`src/rtl/prog_mem_arbiter_if.sv`:
```
// Bus bundle between the CPU fetch stage, the debug loader front end and the
// single-port program memory, as seen by the program memory arbiter.
interface prog_mem_arbiter_if #(
  parameter int ADDR_W = 10,
  parameter int DATA_W = 18
);
  logic              cpu_req;
  logic [ADDR_W-1:0] cpu_addr;
  logic              cpu_gnt;
  logic [DATA_W-1:0] cpu_ir;
  logic              cpu_valid;
  logic              cpu_stall;
  logic              ld_hold;
  logic              ld_req;
  logic              ld_we;
  logic [ADDR_W-1:0] ld_addr;
  logic [DATA_W-1:0] ld_wdata;
  logic              ld_gnt;
  logic [DATA_W-1:0] ld_rdata;
  logic              ld_valid;
  logic              ld_active;
  logic [ADDR_W:0]   wr_count;
  logic [ADDR_W-1:0] mem_addr;
  logic              mem_we;
  logic [DATA_W-1:0] mem_wdata;
  logic [DATA_W-1:0] mem_rdata;

  modport slave (
    input  cpu_req, cpu_addr, ld_hold, ld_req, ld_we, ld_addr, ld_wdata, mem_rdata,
    output cpu_gnt, cpu_ir, cpu_valid, cpu_stall, ld_gnt, ld_rdata, ld_valid,
           ld_active, wr_count, mem_addr, mem_we, mem_wdata
  );

  modport master (
    output cpu_req, cpu_addr, ld_hold, ld_req, ld_we, ld_addr, ld_wdata, mem_rdata,
    input  cpu_gnt, cpu_ir, cpu_valid, cpu_stall, ld_gnt, ld_rdata, ld_valid,
           ld_active, wr_count, mem_addr, mem_we, mem_wdata
  );
endinterface

```
`src/rtl/prog_mem_arbiter.sv`:
```
// Program memory arbiter: round-robin CPU fetch / loader readback in normal
// execution, exclusive loader read/write sessions for in-system reprogramming.
//
// state | meaning
// RUN   | CPU fetches and loader reads share the memory round-robin
// DRAIN | no grants; last read return from RUN is flushed out
// LOAD  | CPU stalled; loader owns the memory for reads and writes
// EXIT  | no grants; last loader read return is flushed out
module prog_mem_arbiter #(
  parameter int ADDR_W = 10
) (
  input logic            clk_i,
  input logic            rst_n_i,
  prog_mem_arbiter_if.slave arb_if
);
  localparam logic [1:0] S_RUN   = 2'd0;
  localparam logic [1:0] S_DRAIN = 2'd1;
  localparam logic [1:0] S_LOAD  = 2'd2;
  localparam logic [1:0] S_EXIT  = 2'd3;

  localparam logic [1:0] TAG_NONE = 2'd0;
  localparam logic [1:0] TAG_CPU  = 2'd1;
  localparam logic [1:0] TAG_LD   = 2'd2;

  localparam logic [ADDR_W:0] WR_MAX = {1'b1, {ADDR_W{1'b0}}};
  localparam logic [ADDR_W:0] WR_ONE = {{ADDR_W{1'b0}}, 1'b1};

  logic [1:0]      state_q, state_d;
  logic [1:0]      tag_q, tag_d;
  logic            pri_ld_q, pri_ld_d;
  logic            stall_q;
  logic [ADDR_W:0] wr_cnt_q, wr_cnt_d;
  logic            cpu_gnt, ld_gnt, ld_rd, mem_we;

  assign ld_rd = arb_if.ld_req & ~arb_if.ld_we;

  always_comb begin
    state_d = state_q;
    cpu_gnt = 1'b0;
    ld_gnt  = 1'b0;
    case (state_q)
      S_RUN: begin
        if (arb_if.ld_hold) begin
          state_d = S_DRAIN;
        end else begin
          // pri_ld_q set means the CPU won the last grant, so the loader goes next
          cpu_gnt = arb_if.cpu_req & (~ld_rd | ~pri_ld_q);
          ld_gnt  = ld_rd & (~arb_if.cpu_req | pri_ld_q);
        end
      end
      S_DRAIN: state_d = S_LOAD;
      S_LOAD: begin
        if (!arb_if.ld_hold) state_d = S_EXIT;
        else                 ld_gnt  = arb_if.ld_req;
      end
      S_EXIT:  state_d = S_RUN;
      default: state_d = S_RUN;
    endcase
  end

  assign mem_we = ld_gnt & arb_if.ld_we & (state_q == S_LOAD);

  always_comb begin
    pri_ld_d = pri_ld_q;
    if (cpu_gnt)     pri_ld_d = 1'b1;
    else if (ld_gnt) pri_ld_d = 1'b0;

    tag_d = TAG_NONE;
    if (cpu_gnt)    tag_d = TAG_CPU;
    else if (ld_gnt && !arb_if.ld_we) tag_d = TAG_LD;

    wr_cnt_d = wr_cnt_q;
    if (state_q == S_DRAIN)              wr_cnt_d = '0;
    else if (mem_we && wr_cnt_q != WR_MAX) wr_cnt_d = wr_cnt_q + WR_ONE;
  end

  always_ff @(posedge clk_i or negedge rst_n_i) begin
    if (!rst_n_i) begin
      state_q  <= S_RUN;
      tag_q    <= TAG_NONE;
      pri_ld_q <= 1'b0;
      stall_q  <= 1'b0;
      wr_cnt_q <= '0;
    end else begin
      state_q  <= state_d;
      tag_q    <= tag_d;
      pri_ld_q <= pri_ld_d;
      stall_q  <= (state_d != S_RUN);
      wr_cnt_q <= wr_cnt_d;
    end
  end

  assign arb_if.cpu_gnt   = cpu_gnt;
  assign arb_if.ld_gnt    = ld_gnt;
  assign arb_if.cpu_valid = (tag_q == TAG_CPU);
  assign arb_if.ld_valid  = (tag_q == TAG_LD);
  assign arb_if.cpu_ir    = (tag_q == TAG_CPU) ? arb_if.mem_rdata : '0;
  assign arb_if.ld_rdata  = (tag_q == TAG_LD)  ? arb_if.mem_rdata : '0;
  assign arb_if.cpu_stall = stall_q;
  assign arb_if.ld_active = (state_q == S_LOAD);
  assign arb_if.wr_count  = wr_cnt_q;
  assign arb_if.mem_we    = mem_we;
  assign arb_if.mem_wdata = mem_we ? arb_if.ld_wdata : '0;
  assign arb_if.mem_addr  = cpu_gnt ? arb_if.cpu_addr :
                            ld_gnt  ? arb_if.ld_addr  : '0;
endmodule

```
`src/flat_wrapper.sv`:
```
// flat-port wrapper written by rule: the top's interface ports become plain ports
module prog_mem_arbiter_flat 
#(
  parameter int ADDR_W = 10
)
  (clk_i, rst_n_i, arb_if_cpu_req, arb_if_cpu_addr, arb_if_ld_hold, arb_if_ld_req, arb_if_ld_we, arb_if_ld_addr, arb_if_ld_wdata, arb_if_mem_rdata, arb_if_cpu_gnt, arb_if_cpu_ir, arb_if_cpu_valid, arb_if_cpu_stall, arb_if_ld_gnt, arb_if_ld_rdata, arb_if_ld_valid, arb_if_ld_active, arb_if_wr_count, arb_if_mem_addr, arb_if_mem_we, arb_if_mem_wdata);
  prog_mem_arbiter_if #(.ADDR_W(ADDR_W), .DATA_W(18)) arb_if_i ();
  input logic clk_i;
  input logic rst_n_i;
  input wire logic [$bits(arb_if_i.cpu_req)-1:0] arb_if_cpu_req;
  input wire logic [$bits(arb_if_i.cpu_addr)-1:0] arb_if_cpu_addr;
  input wire logic [$bits(arb_if_i.ld_hold)-1:0] arb_if_ld_hold;
  input wire logic [$bits(arb_if_i.ld_req)-1:0] arb_if_ld_req;
  input wire logic [$bits(arb_if_i.ld_we)-1:0] arb_if_ld_we;
  input wire logic [$bits(arb_if_i.ld_addr)-1:0] arb_if_ld_addr;
  input wire logic [$bits(arb_if_i.ld_wdata)-1:0] arb_if_ld_wdata;
  input wire logic [$bits(arb_if_i.mem_rdata)-1:0] arb_if_mem_rdata;
  output wire logic [$bits(arb_if_i.cpu_gnt)-1:0] arb_if_cpu_gnt;
  output wire logic [$bits(arb_if_i.cpu_ir)-1:0] arb_if_cpu_ir;
  output wire logic [$bits(arb_if_i.cpu_valid)-1:0] arb_if_cpu_valid;
  output wire logic [$bits(arb_if_i.cpu_stall)-1:0] arb_if_cpu_stall;
  output wire logic [$bits(arb_if_i.ld_gnt)-1:0] arb_if_ld_gnt;
  output wire logic [$bits(arb_if_i.ld_rdata)-1:0] arb_if_ld_rdata;
  output wire logic [$bits(arb_if_i.ld_valid)-1:0] arb_if_ld_valid;
  output wire logic [$bits(arb_if_i.ld_active)-1:0] arb_if_ld_active;
  output wire logic [$bits(arb_if_i.wr_count)-1:0] arb_if_wr_count;
  output wire logic [$bits(arb_if_i.mem_addr)-1:0] arb_if_mem_addr;
  output wire logic [$bits(arb_if_i.mem_we)-1:0] arb_if_mem_we;
  output wire logic [$bits(arb_if_i.mem_wdata)-1:0] arb_if_mem_wdata;
  assign arb_if_i.cpu_req = arb_if_cpu_req;
  assign arb_if_i.cpu_addr = arb_if_cpu_addr;
  assign arb_if_i.ld_hold = arb_if_ld_hold;
  assign arb_if_i.ld_req = arb_if_ld_req;
  assign arb_if_i.ld_we = arb_if_ld_we;
  assign arb_if_i.ld_addr = arb_if_ld_addr;
  assign arb_if_i.ld_wdata = arb_if_ld_wdata;
  assign arb_if_i.mem_rdata = arb_if_mem_rdata;
  assign arb_if_cpu_gnt = arb_if_i.cpu_gnt;
  assign arb_if_cpu_ir = arb_if_i.cpu_ir;
  assign arb_if_cpu_valid = arb_if_i.cpu_valid;
  assign arb_if_cpu_stall = arb_if_i.cpu_stall;
  assign arb_if_ld_gnt = arb_if_i.ld_gnt;
  assign arb_if_ld_rdata = arb_if_i.ld_rdata;
  assign arb_if_ld_valid = arb_if_i.ld_valid;
  assign arb_if_ld_active = arb_if_i.ld_active;
  assign arb_if_wr_count = arb_if_i.wr_count;
  assign arb_if_mem_addr = arb_if_i.mem_addr;
  assign arb_if_mem_we = arb_if_i.mem_we;
  assign arb_if_mem_wdata = arb_if_i.mem_wdata;
  prog_mem_arbiter #(.ADDR_W(ADDR_W)) u_core (.clk_i(clk_i), .rst_n_i(rst_n_i), .arb_if(arb_if_i));
endmodule
```
`config.mk`:
```
export PLATFORM = ihp-sg13g2
export DESIGN_NAME = prog_mem_arbiter_flat
export DESIGN_NICKNAME = d
export VERILOG_FILES = /design/src/rtl/prog_mem_arbiter_if.sv /design/src/rtl/prog_mem_arbiter.sv /design/src/flat_wrapper.sv
export SDC_FILE = /design/constraint.sdc
export NUM_CORES = 1
export LEC_CHECK = 0
export ABC_AREA = 1
export BUFFER_PORTS_ARGS = -buffer_cell sg13g2_buf_2
export CAP_MARGIN = 20
export CORE_MARGIN = 20
export CORE_UTILIZATION = 39
export DETAILED_ROUTE_END_ITERATION = 10
export PLACE_DENSITY = 0.8
export SKIP_CTS_REPAIR_TIMING = 1
export SYNTH_ARGS = -nofsm -noshare
export SYNTH_HDL_FRONTEND = slang
export SYNTH_SLANG_ARGS = --single-unit
```
`constraint.sdc`:
```
create_clock -name clk_i -period 1.25 [get_ports clk_i]
set_input_delay 0.125 -clock clk_i [delete_from_list [all_inputs] [get_ports clk_i]]
set_output_delay 0.125 -clock clk_i [all_outputs]
set_load 0.05 [all_outputs]
```
# After elaboration in Yosys (flattened, before gate mapping)
# Index checks and enable logic that the tools add are counted.
# totals
ff_bits	17
in_bits	62
out_inout_bits	82
word_cells	49
# classes
addsub	1
n_eq_ne	6
n_mux	19
bitwise	11
n_reduce_logical	7
# ops
cell	count
18-bit 2-to-1 mux	3
11-bit 2-to-1 mux	2
10-bit 2-to-1 mux	2
11-bit by 1-bit adder with 11-bit output (second input constant)	1
11-bit != test (second input constant)	1
2-bit 2-to-1 mux	4
2-bit case mux with 4 select lines	1
2-bit == test (second input constant)	3
1-bit 2-to-1 mux	6
2-bit nonzero test	3
1-bit bitwise AND	5
2-bit by 1-bit == test with 1-bit output (second input constant)	2
1-bit inverter	4
1-bit logical AND	2
2-bit zero test	1
1-bit OR	2
1-bit case mux with 2 select lines	1
1-bit zero test	1

# Longest topological paths before layout
# logic_depth
word_depth	10
ltp_mapped	11
mapped_depth_nobuf	11

# Worst setup path before layout
# Ideal clock, no wire load.
# synth_path
path_kind	reg-to-output
startpoint	register u_core.state_q[1]
endpoint	output port arb_if_mem_wdata[10]
arrival_ns	1.299
required_ns	1.125
slack_ns	-0.174
path_stages_with_launch	9
path_buffers	2
path_cell_list	dfrbpq_1 > inv_1 > nor2_2 > nand3_1 > nand2_2 > nand2_2 > buf_2 > buf_2 > nor2b_1
# synth_via
elab_chain_len	5
elab_cells_between_ends	6
cone_classes	1 x eq/ne; 2 x mux; 2 x bitwise; 1 x reduce/logical
# synth_lines
item	line	text
start, declared	prog_mem_arbiter.sv:28	logic [1:0] state_q, state_d;
start signal, assigned	prog_mem_arbiter.sv:85	state_q <= state_d;
2-bit == test (*)	n/a	
net arb_if_ld_active	flat_wrapper.sv:25	output wire logic [$bits(arb_if_i.ld_active)-1:0] arb_if_ld_active;
1-bit case mux with 2 select lines	prog_mem_arbiter.sv:41	case (state_q)
1-bit bitwise AND	prog_mem_arbiter.sv:61	assign mem_we = ld_gnt & arb_if.ld_we & (state_q == S_LOAD);
1-bit bitwise AND (*)	prog_mem_arbiter.sv:61	
18-bit 2-to-1 mux (*)	prog_mem_arbiter.sv:103	assign arb_if.mem_wdata = mem_we ? arb_if.ld_wdata : '0;
end, declared	flat_wrapper.sv:29	output wire logic [$bits(arb_if_i.mem_wdata)-1:0] arb_if_mem_wdata;
# The timed path passes the listed nets; every way through them passes the cells marked *.

# Worst setup path in the final report
# layout_path
startpoint	register u_core.state_q[1]
endpoint	output port arb_if_mem_wdata[15]
# layout_via
elab_chain_len	5
elab_cells_between_ends	6
cone_classes	1 x eq/ne; 2 x mux; 2 x bitwise; 1 x reduce/logical
# layout_lines
item	line
2-bit == test / 2-bit zero test (equally long branches)	prog_mem_arbiter.sv:41, prog_mem_arbiter.sv:61
1-bit case mux with 2 select lines	prog_mem_arbiter.sv:41
1-bit bitwise AND	prog_mem_arbiter.sv:61
1-bit bitwise AND (*)	prog_mem_arbiter.sv:61
18-bit 2-to-1 mux (*)	prog_mem_arbiter.sv:103
# Mark *: on every way between the ends. The rest lies on a longest branch, timed or not.

==> results.json <==
{
  "status": "finished with violations",
  "violations": "setup timing",
  "placed_area_um2": 3820,
  "yosysSeqAreaShare_pct": 34.8,
  "ant_nets": 0,
  "r2r_end": "u_core.arb_if.wr_count[4]",
  "hold_viol": 0,
  "synth.avg_cell_area_um2": 10.8,
  "drcViolationCount": 0,
  "grt_pass1_wl_mm": 12.2,
  "setup_viol": 13,
  "synthCells": 221,
  "ys_types": 20,
  "layout.nets": 452,
  "initial_utilization_pct": 40.7,
  "fanout_violations": 0,
  "fin_crit_ns": 1.31,
  "hold_path.class": "in -> reg",
  "endpoint": "arb_if_mem_wdata[15]",
  "drt_iter0_drc": 111,
  "h-tree-depth": 2,
  "worst_slew_pin_slew_ns": 0.232,
  "regArea_um2": 835,
  "num_rows": 20,
  "routed_wl_mm": 9.59,
  "r2r_slack_ns": 0.09,
  "port_buffers": 143,
  "grt_max_degree": 9,
  "clk_pin_slew_ns": 0.04,
  "core-area_um2": 5880,
  "fill_cells": 274,
  "cts_tree": "done",
  "synth_common_cells": "nor2_1 (53), inv_1 (47), nand2_1 (28), nor2b_1 (20), dfrbpq_1 (17)",
  "dp_hpwl_mm": 7.39,
  "dieHeight_um": 118,
  "gp_congestion": 0.593,
  "areaGrowthSynthToFinish_pct": 84.9,
  "die_area_um2": 14000,
  "netlist_area_um2": 2400,
  "drt_pass1_iterations": 4,
  "finalCritPeriodShare_pct": 105,
  "synth_top_area_cell": "dfrbpq_1",
  "antenna_found_initial": 0,
  "cp-start-kind": "flip-flop",
  "synth-seq-cells": 17,
  "clkLatencyLatePin_ns": 0.18,
  "io_pins": 144,
  "yosysWarnings": 1,
  "synthTopCellsByArea": "dfrbpq_1 (35%), nor2_1 (16%), inv_1 (11%)",
  "worstPathMaxFanout": 7,
  "drive_gt1_share_pct": 50.1,
  "worstSetupEndpointType": "output pin",
  "drv_slew": 0,
  "cts-buffers-inserted": 5,
  "synth_top_area_share_pct": 34.8,
  "taps": 0,
  "worstRegToRegCells": 9,
  "finClkSkew_ns": 0.00193,
  "synth_nets": 283,
  "cts.root.buffer_cell": "buf_4",
  "setup_ws_ns": -0.0580,
  "cp.required_ns": 1.12,
  "p_per_area_nw_per_um2": 603,
  "multi_input_area_um2": 1360,
  "slew_headroom_pct": 90.7,
  "critical_path_class": "reg -> out",
  "avgViaCountPerCell": 4.93,
  "cap_violations": 0,
  "grt_pass1_vias": 1824,
  "routed-via-count": 1929,
  "grt.overflow.total": 0,
  "clock.fmax_ghz": 0.765,
  "leakagePower_uw": 0.136,
  "max-clock-path-buffers": 2,
  "grt_usage_pct": 7.92,
  "die_w_um": 118,
  "n_antenna_cell": 0,
  "ys.flop_type": "dfrbpq_1",
  "vdd_ir_drop_max_mv": 5.93,
  "crit_path_start": "u_core.state_q[1]",
  "rsz0062_at_grt": "yes",
  "clkSinkCount": 17,
  "r2r-start": "u_core.state_q[1]",
  "postLayoutCoreUtil_pct": 75.3,
  "stdcell_area_um2": 4430,
  "post_drt_wl_per_cell_um": 24.5,
  "arrival_ns": 1.18,
  "synth.most_common_cell": "nor2_1"
}
## where the power goes
| part | internal [µW] | switching (µW) |
|---|---|---|
| Sequential | 910 | 70.3 |
| Clock | 154 | 130 |
| Combinational | 489 | 916 |
| Total | 1550 | 1120 |
## final cells by class
class,instances,share of cell area [%]
Multi-Input combinational cell,149,30.7
Inverter,47,5.82
Sequential cell,17,18.8
Timing Repair Buffer,170,42.6
Clock buffer,5,1.64
Clock inverter,3,0.369
## placed cells by master (no fill, tap or decap), drive strengths merged
master	netlist	final
buf	8	175
nor2	55	55
inv	47	50
nand2	31	31
nor2b	21	21
dfrbpq	17	17
o21ai	15	15
a21oi	11	11
nand3	4	4
nand2b	3	3
nor3	3	3
nand3b	2	2
a22oi	2	2
xnor2	1	1
nand4	1	1
## how the worst min path moves through the flow
stage | start | to | cells past startpoint
detailed placement | arb_if_ld_we | u_core.tag_q[1] | 2
global route | arb_if_ld_we | u_core.tag_q[1] | 2
floorplan | arb_if_ld_we | u_core.tag_q[1] | 1
finish | arb_if_ld_we | u_core.tag_q[1] | 2
CTS | arb_if_ld_we | u_core.tag_q[1] | 2
global placement | arb_if_ld_we | u_core.tag_q[1] | 2
## kinds of logic (layout without fill, tap and decap cells)
logic type / Yosys count / in the layout / synth area share (%)
AOI/OAI and AO/OA: 28 / 28 / 10.8
xor gates and xnor gates: 1 / 1 / 0.606
buffers and inverters: 55 / 225 / 13.3
DFF: 17 / 17 / 34.8
and+or+nand+nor: 120 / 120 / 40.5
## critical path: stages, from the launching register on
cell and delay [ns]:
dfrbpq_2 0.22, inv_2 0.04, nor2_2 0.05, nand3_1 0.12, nand2_2 0.10, nand2_2 0.08
buf_8 0.09, buf_2 0.09, nor2b_2 0.09, buf_8 0.11
## state kept, by name, summed over array words and instances (netlist names)
signal,count
u_core.state_q,2
u_core.arb_if.wr_count,11
u_core.arb_if.cpu_stall,1
u_core.pri_ld_q,1
u_core.tag_q,2
## stage by stage
stage / power, µW / cells / hold slack [ns] / setup slack (ns) / TNS [ns]
finish: 2670 / 391 / 0.0920 / -0.0580 / -0.297
global route: 2800 / 391 / 0.0937 / -0.105 / -1.36
CTS: 2500 / 381 / 0.0914 / -0.162 / -3.05
detailed placement: 2210 / 373 / 0.285 / 0.0196 / 0
global placement: 2200 / 373 / 0.285 / 0.0871 / 0
floorplan: 1820 / 221 / 0.178 / -0.0482 / -0.751
## per-layer routing
layer | track usage [%] | routed length (µm) | up-vias
Metal1 | - | - | 1008
Metal2 | 20.2 | 5550 | 881
Metal3 | 12.5 | 3890 | 40
Metal4 | 0 | 144 | 0
Metal5 | 0 | 0 | -
Power figures use the tool's default switching activity.
